==> config.mk <==
export PLATFORM = ihp-sg13g2
export DESIGN_NAME = lcd_status_writer
export DESIGN_NICKNAME = d
export VERILOG_FILES = /design/src/rtl/lcd_status_writer.sv
export SDC_FILE = /design/constraint.sdc
export NUM_CORES = 1
export LEC_CHECK = 0
export ABC_AREA = 1
export BUFFER_PORTS_ARGS = -buffer_cell sg13g2_buf_4
export CAP_MARGIN = 30
export CELL_PAD_IN_SITES_DETAIL_PLACEMENT = 0
export CELL_PAD_IN_SITES_GLOBAL_PLACEMENT = 2
export CORE_UTILIZATION = 34
export CTS_CLUSTER_SIZE = 7
export DETAILED_ROUTE_END_ITERATION = 8
export HOLD_SLACK_MARGIN = 0.15
export MAX_ROUTING_LAYER = Metal4
export PLACE_DENSITY_LB_ADDON = 0.12
export SLEW_MARGIN = 20
export SYNTH_ARGS = -nofsm -noshare
export SYNTH_HDL_FRONTEND = slang
export SYNTH_SLANG_ARGS = --single-unit
==> constraint.sdc <==
create_clock -name clk -period 1.85 [get_ports clk]
set_clock_uncertainty 0.15 [all_clocks]
set_input_delay 0.37 -clock clk [delete_from_list [all_inputs] [get_ports clk]]
set_output_delay 0.37 -clock clk [all_outputs]
set_load 0.01 [all_outputs]
==> src/rtl/lcd_status_writer.sv <==
// lcd_status_writer: HD44780 8-bit write-only driver; runs the LCD power-up/init
//   sequence, then on request writes a 2x16 status frame (hunger, health, face code).
// Ports: clk, rst (sync active-high), start, hunger[2:0], health[2:0], face_code[2:0],
//   busy, rs, rw (always 0), data[7:0], enable.
module lcd_status_writer #(
  parameter int T_POWERUP = 750000,
  parameter int T_EN      = 25,
  parameter int T_CMD     = 2500,
  parameter int T_CLEAR   = 100000
) (
  input  logic       clk,
  input  logic       rst,
  input  logic       start,
  input  logic [2:0] hunger,
  input  logic [2:0] health,
  input  logic [2:0] face_code,
  output logic       busy,
  output logic       rs,
  output logic       rw,
  output logic [7:0] data,
  output logic       enable
);

  localparam int MAX_A = (T_POWERUP > T_CLEAR) ? T_POWERUP : T_CLEAR;
  localparam int MAX_B = (T_CMD > T_EN) ? T_CMD : T_EN;
  localparam int MAXP  = (MAX_A > MAX_B) ? MAX_A : MAX_B;
  localparam int CW    = $clog2(MAXP + 1);

  // Counters count down to zero, so each load value is the duration minus one.
  localparam logic [CW-1:0] LD_POWERUP = CW'(T_POWERUP - 1);
  localparam logic [CW-1:0] LD_EN      = CW'(T_EN - 1);
  localparam logic [CW-1:0] LD_CMD     = CW'(T_CMD - 1);
  localparam logic [CW-1:0] LD_CLEAR   = CW'(T_CLEAR - 1);
  localparam logic [CW-1:0] CNT_ONE    = CW'(1);
  localparam logic [CW-1:0] CNT_ZERO   = '0;

  localparam logic [5:0] INIT_LAST  = 6'd3;
  localparam logic [5:0] FRAME_LAST = 6'd33;

  typedef enum logic [1:0] {ST_POWERUP, ST_INIT, ST_IDLE, ST_FRAME} state_t;
  typedef enum logic [1:0] {PH_SETUP, PH_PULSE, PH_HOLD} phase_t;

  state_t        state, state_n;
  phase_t        phase, phase_n;
  logic [CW-1:0] cnt, cnt_n;
  logic [5:0]    idx, idx_n;
  logic          pending;
  logic          latch_vals;
  logic [2:0]    hunger_q, health_q, face_q;

  logic [7:0]    cur_byte;
  logic          cur_is_char;
  logic          is_clear;
  logic          go_frame;

  // Byte currently being transferred; a pure function of state/idx/latched values,
  // so it cannot change within a SETUP..HOLD window.
  always_comb begin
    cur_byte    = 8'h00;
    cur_is_char = 1'b0;
    if (state == ST_INIT) begin
      case (idx)
        6'd0:    cur_byte = 8'h38;
        6'd1:    cur_byte = 8'h0C;
        6'd2:    cur_byte = 8'h06;
        default: cur_byte = 8'h01;
      endcase
    end else if (state == ST_FRAME) begin
      cur_is_char = (idx != 6'd0) && (idx != 6'd17);
      case (idx)
        6'd0:    cur_byte = 8'h80;
        6'd1:    cur_byte = 8'h48;
        6'd2:    cur_byte = 8'h41;
        6'd3:    cur_byte = 8'h4D;
        6'd4:    cur_byte = 8'h42;
        6'd5:    cur_byte = 8'h52;
        6'd6:    cur_byte = 8'h45;
        6'd7:    cur_byte = 8'h3A;
        6'd8:    cur_byte = {5'b00110, hunger_q};
        6'd9:    cur_byte = 8'h20;
        6'd10:   cur_byte = 8'h53;
        6'd11:   cur_byte = 8'h41;
        6'd12:   cur_byte = 8'h4C;
        6'd13:   cur_byte = 8'h55;
        6'd14:   cur_byte = 8'h44;
        6'd15:   cur_byte = 8'h3A;
        6'd16:   cur_byte = {5'b00110, health_q};
        6'd17:   cur_byte = 8'hC0;
        6'd18:   cur_byte = 8'h45;
        6'd19:   cur_byte = 8'h53;
        6'd20:   cur_byte = 8'h54;
        6'd21:   cur_byte = 8'h41;
        6'd22:   cur_byte = 8'h44;
        6'd23:   cur_byte = 8'h4F;
        6'd24:   cur_byte = 8'h3A;
        6'd25:   cur_byte = {5'b00110, face_q};
        default: cur_byte = 8'h20;
      endcase
    end
  end

  assign is_clear = (state == ST_INIT) && (cur_byte == 8'h01);
  // A start arriving in the very last HOLD cycle is honoured as if already pending.
  assign go_frame = pending || start;

  // State register
  always_ff @(posedge clk) begin
    if (rst) begin
      state    <= ST_POWERUP;
      phase    <= PH_SETUP;
      cnt      <= LD_POWERUP;
      idx      <= 6'd0;
      pending  <= 1'b0;
      hunger_q <= 3'd0;
      health_q <= 3'd0;
      face_q   <= 3'd0;
    end else begin
      state <= state_n;
      phase <= phase_n;
      cnt   <= cnt_n;
      idx   <= idx_n;
      if (latch_vals) begin
        pending  <= 1'b0;
        hunger_q <= hunger;
        health_q <= health;
        face_q   <= face_code;
      end else if (start && (state != ST_IDLE)) begin
        pending <= 1'b1;
      end
    end
  end

  // Next-state logic
  always_comb begin
    state_n    = state;
    phase_n    = phase;
    cnt_n      = cnt;
    idx_n      = idx;
    latch_vals = 1'b0;
    case (state)
      ST_POWERUP: begin
        if (cnt == CNT_ZERO) begin
          state_n = ST_INIT;
          phase_n = PH_SETUP;
          idx_n   = 6'd0;
        end else begin
          cnt_n = cnt - CNT_ONE;
        end
      end
      ST_IDLE: begin
        if (start) begin
          state_n    = ST_FRAME;
          phase_n    = PH_SETUP;
          idx_n      = 6'd0;
          latch_vals = 1'b1;
        end
      end
      default: begin
        case (phase)
          PH_SETUP: begin
            phase_n = PH_PULSE;
            cnt_n   = LD_EN;
          end
          PH_PULSE: begin
            if (cnt == CNT_ZERO) begin
              phase_n = PH_HOLD;
              cnt_n   = is_clear ? LD_CLEAR : LD_CMD;
            end else begin
              cnt_n = cnt - CNT_ONE;
            end
          end
          default: begin
            if (cnt != CNT_ZERO) begin
              cnt_n = cnt - CNT_ONE;
            end else if ((state == ST_INIT && idx == INIT_LAST) ||
                         (state == ST_FRAME && idx == FRAME_LAST)) begin
              if (go_frame) begin
                state_n    = ST_FRAME;
                phase_n    = PH_SETUP;
                idx_n      = 6'd0;
                latch_vals = 1'b1;
              end else begin
                state_n = ST_IDLE;
                phase_n = PH_SETUP;
              end
            end else begin
              idx_n   = idx + 6'd1;
              phase_n = PH_SETUP;
            end
          end
        endcase
      end
    endcase
  end

  // Output logic
  always_comb begin
    busy   = (state != ST_IDLE);
    rw     = 1'b0;
    rs     = cur_is_char;
    data   = cur_byte;
    enable = ((state == ST_INIT) || (state == ST_FRAME)) && (phase == PH_PULSE);
  end

endmodule
==> results of run 1 <==
state kept, by name, indices dropped and copies added, names as in the netlist:
register and count:
cnt 20, face_q 3, health_q 3, hunger_q 3, idx 6, pending 1
phase 2, state 2
cells in the mapped netlist (all sizes together), types with 2 or more instances:
cell and number:
xor2 4, inv 46, xnor2 7, a221oi 2, nand3 25, nor2 71, a21oi 34, buf 10
o21ai 21, and2 5, and3 2, nor4 5, nor3 10, nand3b 10, nand2b 8, nor2b 4
a22oi 6, nand4 5, nand2 84, dfrbpq 40
layer usage:
metal / global-route usage (%) / part of all wire (%)
Metal5: - / 0
Metal2: 13.87 / 50
Metal3: 11.34 / 48
Metal4: 0.1298 / 2.6
report_power, final:
group,internal (mW),switching (mW),total [mW]
clock network,0.178,0.198,0.377
logic,0.0285,0.0324,0.0609
registers,1.14,0.00274,1.14
total,1.35,0.233,1.58
cells by family (layout without fill, tap and decap cells):
family,count (synthesis),count (layout),share of synthesized area (%)
xor gates and xnor gates,11,11,3.169
DFF,40,40,38.89
buffers and inverters,56,181,7.382
and+or+nand+nor,229,229,38.24
AOI/OAI and AO/OA,64,64,12.02
other,2,41,0.2881
area by class of cell:
cell class | count | area [um2] | area share (%)
multi-input cells | 304 | 2829 | 42.10
flip-flops and latches | 40 | 1972 | 29.35
repair buffers | 126 | 1214 | 18.07
tie cells | 41 | 297.6 | 4.429
inverters | 46 | 275.8 | 4.105
clock buffers | 9 | 130.6 | 1.944
worst max-delay path: stages (launching register included):
cell,delay [ns]
dfrbpq_2,0.22
buf_1,0.10
nor2_2,0.07
nand2_1,0.05
o21ai_1,0.08
nor4_2,0.17
nand3_1,0.13
nor2_2,0.09
nand3_1,0.08
o21ai_1,0.10
buf_4,0.12
timing repair:
| action | CTS | global route |
|---|---|---|
| setup buffers | 12 | 43 |
| hold endpoints to repair | 5 | 2 |
| setup endpoints to repair | 7 | 32 |
| resized for setup | 24 | 36 |
| pin swaps | 10 | 23 |
| hold buffers | 5 | 2 |
final timing paths:
kind | start | end | slack [ns]
hold reg to reg | pending | pending | 0.15
hold / removal | pending | pending | 0.15
setup / recovery | idx[1] | data[5] | -0.1
setup reg to reg | cnt[1] | cnt[7] | 0.09
==> results.py, run 1 <==
metrics = {
    "power": {
        "ir_drop_mv": 5.091,
        "p_leak_nw": 494.1,
        "cellPowerDensity_nw_per_um2": 235.1,
        "power.total_mw": 1.579,
    },
    "layout": {
        "fillCellCount": 919,
        "post-route-util_pct": 47.21,
        "fin_nets": 580,
        "layout_common_cells": "82 x buf_1, 75 x nand2_1, 48 x nor2_1, 40 x tiehi, 36 x inv_1",
        "area_delta_synth_final_pct": 33.35,
        "layout_commonest_cell": "buf_1",
        "fin_cells": 566,
        "diodes": 0,
        "drive_above_1_share_pct": 19.08,
        "final_cell_area_um2": 6719,
    },
    "synth": {
        "synth.distinct_cells": 30,
        "ys_ff_latch": 40,
        "synth_flop_cell": "dfrbpq_1",
        "synth_top_area_share_pct": 38.89,
        "ys_seq_area_share_pct": 38.89,
        "synth_top_area_cell": "dfrbpq_1",
        "synth_cells": 402,
        "syn_area_per_cell_um2": 12.53,
        "yosysWarningCount": 1,
        "synth_area_leaders": "dfrbpq_1 39%, nand2_1 12%, nor2_1 8.6%",
        "syn_area_um2": 5039,
    },
    "routing": {
        "route.detailed.drc": 0,
        "ant_nets": 0,
        "via_per_inst": 5.198,
        "via_count": 2942,
        "wl_metal4_um": 290,
        "totalWireLength_um": 11230,
        "drt-metal2-wl_um": 5597,
        "routedWlPerCell_um": 19.84,
        "initialDrtViolationCount": 161,
        "firstDrtPassIters": 4,
        "dr_wl_metal3_um": 5343,
    },
    "placement": {
        "port_buffers": 22,
        "placed_cells": 497,
        "dp_hpwl_um": 8390,
        "post_dp_cell_area_um2": 5879,
        "pre_cts_ws_ns": -0.008163,
        "gp_routability_congestion": 0.5788,
    },
    "floorplanning": {
        "initial_core_util_pct": 35.41,
        "fp.dieW_um": 156.7,
        "fp.dieH_um": 156.7,
        "core_um2": 14230,
        "rows": 31,
        "dieArea_um2": 24570,
        "io_pins": 24,
        "tap-cell-count": 0,
    },
    "grt": {
        "grt_pass1_vias": 3021,
        "grt_pass1_wl_um": 17650,
        "grt_usage_pct": 8.695,
        "grt_overflow_total": 0,
        "antenna_found_initial": 0,
        "grt_max_degree": 9,
    },
    "critical_path": {
        "r2r_cells": 17,
        "crit_required_ns": 1.33,
        "critPathKind": "flop to primary output",
        "endpoint_kind": "primary output",
        "path_max_fanout": 5,
        "crit_arrival_ns": 1.43,
        "start_kind": "flop",
    },
    "sta": {
        "drv_fanout": 0,
        "holdWs_ns": 0.1499,
        "drv_slew": 0,
        "tightest_slew_ns": 0.4327,
        "post-route-period-util_pct": 105.4,
        "relSlewSlack_pct": 82.74,
        "rsz0062_at_grt": "yes",
        "fmax_ghz": 0.5129,
        "finalHoldViolCount": 0,
        "tns_ns": -0.2783,
        "worst_slack_ns": -0.09959,
        "finalSetupViolations": 6,
        "min_period_ns": 1.950,
    },
    "cts": {
        "tritoncts": "built",
        "htree_levels": 3,
        "root_buffer": "buf_4",
        "clkSlewWorstSetupHoldPaths_ns": 0.05,
        "max-clock-path-buffers": 2,
        "insertion_delay_ns": 0.23,
        "cts_sinks": 40,
        "cts_buffers": 9,
    },
    "worst_hold_path": {
        "min_path_cells": 2,
        "hold_path.class": "flop to flop",
    },
    "status": {
        "violations": "setup timing",
        "status": "finished with violations",
    },
    "run": {
        "cap_violations": 0,
    },
}
No activity file was read; power rests on OpenSTA's default activity.
==> inputs of run 2 (changes only) <==
- SETUP_SLACK_MARGIN: unset -> 0.2
==> run 2 against run 1 <==
The run still ends with setup timing unresolved. Die area unchanged. Sequential share of layout area shrank 2.4 points. Wire length increased by 4.7%. Core utilization rose by 4.3 points. Hold slack gained 0.010 ns. Sequential cell count unchanged. Critical path type unchanged. Critical endpoint unchanged. Largest power group unchanged.
==> results.py, run 2 (same netlist as run 1, synthesis figures left out) <==
metrics = {
    "critical_path": {
        "path_max_fanout": 7,
        "endpoint_kind": "primary output",
        "critPathKind": "flop to primary output",
        "crit_chain": "inv_2 > nor2_1 > inv_2 > o21ai_1 > nor4_2 > nand3_1 > nor2_2 > nand3_1 > o21ai_1 > buf_4",
        "crit_arrival_ns": 1.40,
        "start_kind": "flop",
        "crit_required_ns": 1.33,
        "setup.worst_path.end": "data[5]",
        "startpoint": "idx[1]",
        "r2r_setup_slack_ns": 0.07,
        "timing.rr.start": "cnt[0]",
        "critPathSlowestCell": "dfrbpq_2",
        "r2r_cells": 14,
        "r2r-end": "face_q[0]",
        "cp_slowest_stage_delay_ns": 0.24,
    },
    "power": {
        "ir_drop_mv": 4.367,
        "p_leak_nw": 467.9,
        "cellPowerDensity_nw_per_um2": 225.2,
        "power.total_mw": 1.651,
    },
    "layout": {
        "layout_common_cells": "84 x buf_1, 52 x nand2_1, 40 x tiehi, 36 x nor2_1, 35 x nor2_2",
        "reg_top3": "cnt x20, idx x6",
        "fin_nets": 598,
        "multi_input_area_um2": 3061,
        "fillCellCount": 865,
        "fin_cells": 591,
        "diodes": 0,
        "regArea_um2": 1978,
        "regMostFlops": "cnt",
        "drive_above_1_share_pct": 31.98,
        "final_cell_area_um2": 7332,
        "largest_register_ffs": 20,
        "area_delta_synth_final_pct": 45.52,
        "post-route-util_pct": 51.52,
        "layout_commonest_cell": "buf_1",
    },
    "worst_hold_path": {
        "hold_path.class": "flop to flop",
    },
    "floorplanning": {
        "fp.dieH_um": 156.7,
        "tap-cell-count": 0,
        "fp.dieW_um": 156.7,
        "io_pins": 24,
        "core_um2": 14230,
        "dieArea_um2": 24570,
        "initial_core_util_pct": 35.41,
        "rows": 31,
    },
    "routing": {
        "via_count": 3056,
        "wl_metal4_um": 338,
        "initialDrtViolationCount": 171,
        "dr_wl_metal3_um": 5322,
        "totalWireLength_um": 11750,
        "firstDrtPassIters": 4,
        "routedWlPerCell_um": 19.89,
        "route.detailed.drc": 0,
        "ant_nets": 0,
        "drt-metal2-wl_um": 6093,
        "via_per_inst": 5.171,
    },
    "grt": {
        "grt_overflow_total": 0,
        "antenna_found_initial": 0,
        "grt_max_degree": 9,
        "grt_pass1_wl_um": 18480,
        "grt_pass1_vias": 3145,
        "grt_usage_pct": 9.057,
    },
    "sta": {
        "min_period_ns": 1.921,
        "finalHoldViolCount": 0,
        "rsz0062_at_grt": "yes",
        "fmax_ghz": 0.5206,
        "drv_fanout": 0,
        "finalSetupViolations": 3,
        "tightest_slew_ns": 0.4815,
        "post-route-period-util_pct": 103.8,
        "holdWs_ns": 0.1600,
        "drv_slew": 0,
        "worst_slack_ns": -0.07095,
        "relSlewSlack_pct": 80.80,
    },
    "placement": {
        "placed_cells": 495,
        "port_buffers": 22,
        "dp_hpwl_um": 8319,
        "gp_routability_congestion": 0.5752,
        "post_dp_cell_area_um2": 5940,
    },
    "cts": {
        "insertion_delay_ns": 0.23,
        "clkSlewWorstSetupHoldPaths_ns": 0.05,
        "root_buffer": "buf_4",
        "max-clock-path-buffers": 2,
        "cts_sinks": 40,
        "cts_buffers": 9,
        "htree_levels": 3,
        "tritoncts": "built",
    },
    "run": {
        "cap_violations": 0,
    },
    "status": {
        "violations": "setup timing",
        "status": "finished with violations",
    },
}
run 2: report_power, final:
part / switching (mW) / internal (mW)
Combinational: 0.0380 / 0.0346
Sequential: 0.00255 / 1.14
Clock: 0.216 / 0.221
run 2: repair_timing:
action / 4_1_cts / 5_1_grt
endpoints found under the setup margin: 47 / 49
setup buffers: 49 / 21
gates resized for setup: 42 / 89
cloned: 0 / 0
pin swaps: 33 / 49
hold buffers: 10 / 0
hold endpoints to repair: 10 / 0
run 2: worst min path at each step:
stage,to,depth (start not counted),slack (ns),start
finish,pending,2,0.16,pending
CTS,pending,2,0.17,pending
global route,pending,2,0.17,pending
floorplan,pending,2,0.12,pending
detailed placement,pending,2,0.15,pending
global placement,pending,2,0.14,pending
run 2: critical path, delay by kind of cell, from the launching register on:
family	cells	cell delay [ns]
AOI/OAI and AO/OA	2	0.21
and+or+nand+nor	5	0.49
buffers and inverters	3	0.23
DFF	1	0.24
run 2: final cells by class:
class                           count  share of cell area [%]
Timing Repair Buffer              144                   20.79
Clock buffer                       16                   2.475
Multi-Input combinational cell    304                   41.75
Tie cell                           41                   4.058
Inverter                           46                   3.959
Sequential cell                    40                   26.97
run 2: stage by stage:
step	setup slack (ns)	setup TNS, ns
floorplan	0.1013	0
global placement	-0.06641	-0.07935
detailed placement	-0.04553	-0.04553
CTS	-0.06518	-0.1844
global route	-0.1895	-1.809
finish	-0.07095	-0.1151
run 2: per-layer routing:
layer   vias to the layer above  share of wire, %  global-route usage (%)
Metal2                     1312                52                   15.28
Metal1                     1680                 -                       -
Metal3                       64                45                   11.11
Metal5                        -                 0                       -
Metal4                        0               2.9                  0.2040
==> inputs of run 3 (changes only) <==
- RECOVER_POWER: unset -> 50
==> run 3 against run 2 <==
The run still ends with setup timing unresolved. Cell count unchanged. Count of clock-buffer cells in the layout unchanged. First-iteration DRC count down 11%. Global-route usage unchanged. Combinational power about the same. Critical path type unchanged. Largest cell class unchanged.
==> results.py, run 3 (same netlist as run 1, synthesis figures left out) <==
metrics = {
    "cts": {
        "clkSlewWorstSetupHoldPaths_ns": 0.05,
        "insertion_delay_ns": 0.24,
        "htree_levels": 3,
        "root_buffer": "buf_4",
        "cts_sinks": 40,
        "cts_buffers": 9,
        "max-clock-path-buffers": 2,
        "tritoncts": "built",
    },
    "sta": {
        "post-route-period-util_pct": 103.9,
        "drv_slew": 0,
        "fmax_ghz": 0.5200,
        "holdWs_ns": 0.1598,
        "finalHoldViolCount": 0,
        "worst_slack_ns": -0.07301,
        "finalSetupViolations": 3,
        "min_period_ns": 1.923,
        "tns_ns": -0.1152,
        "drv_fanout": 0,
        "relSlewSlack_pct": 80.86,
        "rsz0062_at_grt": "yes",
        "tightest_slew_ns": 0.4800,
    },
    "status": {
        "violations": "setup timing",
        "status": "finished with violations",
    },
    "layout": {
        "layout_commonest_cell": "buf_1",
        "post-route-util_pct": 51.51,
        "final_cell_area_um2": 7330,
        "diodes": 0,
        "area_delta_synth_final_pct": 45.48,
        "layout_common_cells": "84 x buf_1, 52 x nand2_1, 40 x tiehi, 36 x nor2_1, 35 x nor2_2",
        "fin_nets": 598,
        "largest_register_ffs": 20,
        "reg_top3": "cnt x20, idx x6",
        "regMostFlops": "cnt",
        "drive_above_1_share_pct": 31.64,
    },
    "routing": {
        "routed.top_layer": "Metal4",
        "initialDrtViolationCount": 152,
        "dr_wl_metal3_um": 5337,
        "via_count": 3077,
        "drt-metal2-wl_um": 6006,
        "routedWlPerCell_um": 19.91,
        "wl_metal4_um": 422,
        "firstDrtPassIters": 4,
        "via_per_inst": 5.206,
        "route.detailed.drc": 0,
        "ant_nets": 0,
        "totalWireLength_um": 11770,
    },
    "grt": {
        "grt_usage_pct": 9.057,
        "grt_overflow_total": 0,
        "grt_max_degree": 9,
        "antenna_found_initial": 0,
        "grt_pass1_wl_um": 18480,
        "grt_pass1_vias": 3145,
    },
    "floorplanning": {
        "rows": 31,
        "core_um2": 14230,
        "fp.dieW_um": 156.7,
        "io_pins": 24,
        "fp.dieH_um": 156.7,
        "dieArea_um2": 24570,
        "initial_core_util_pct": 35.41,
        "tap-cell-count": 0,
    },
    "run": {
        "cap_violations": 0,
    },
    "critical_path": {
        "crit_arrival_ns": 1.40,
        "critPathKind": "flop to primary output",
        "start_kind": "flop",
        "r2r_setup_slack_ns": 0.07,
        "crit_required_ns": 1.33,
        "endpoint_kind": "primary output",
        "path_max_fanout": 7,
    },
    "placement": {
        "gp_routability_congestion": 0.5752,
        "post_dp_cell_area_um2": 5940,
        "dp_hpwl_um": 8319,
        "port_buffers": 22,
    },
    "worst_hold_path": {
        "hold_path.class": "flop to flop",
    },
    "power": {
        "p_leak_nw": 467.7,
        "cellPowerDensity_nw_per_um2": 225.3,
        "ir_drop_mv": 4.259,
    },
}
run 3: cell count changes in the layout (fill, tap and decap cells not counted), sizes merged:
| cell | previous run | this run |
|---|---|---|
| dlygate4sd2 | 0 | 1 |
| buf | 150 | 149 |
run 3: cell type report:
cell class	instances	area (um2)
clock buffers	16	181.4
tie cells	41	297.6
fillers	866	6900
multi-input cells	304	3061
repair buffers	144	1524
flip-flops and latches	40	1976
inverters	46	290.3
run 3: routing by layer:
layer / global-route usage (%) / vias up
Metal5: - / -
Metal4: 0.2040 / 0
Metal3: 11.11 / 80
Metal2: 15.28 / 1319
Metal1: - / 1678
run 3: worst max-delay path: stages (launching register included):
cell      delay [ns]
dfrbpq_2        0.24
inv_2           0.04
nor2_1          0.05
inv_2           0.07
o21ai_1         0.10
nor4_2          0.17
nand3_1         0.11
nor2_2          0.08
nand3_1         0.08
o21ai_1         0.11
buf_4           0.12
run 3: final timing paths:
kind | start | to | cells after the start
worst max register to register | cnt[0] | face_q[0] | 14
worst min register to register | pending | pending | 2
worst max-delay path | idx[1] | data[5] | 10
worst min-delay path | pending | pending | 2
run 3: what timing repair did:
action                                  4_1_cts  5_1_grt
setup buffers                                49       21
endpoints found under the setup margin       47       49
resized for setup                            42       89
endpoints found under the hold margin        10        0
pin swaps                                    33       49
hold buffers                                 10        0
run 3: through the flow:
step,power [mW],worst slack [ns],cells
6_report,1.651,-0.07301,591
5_1_grt,1.715,-0.1895,591
4_1_cts,1.664,-0.06518,570
3_5_place_dp,1.207,-0.04553,495
3_3_place_gp,1.207,-0.06641,495
2_1_floorplan,1.185,0.1013,441
run 3: report_power, final:
group	internal [mW]	switching, mW	total (mW)
Combinational	0.0346	0.0379	0.0725
Sequential	1.14	0.00255	1.14
Clock	0.221	0.216	0.438
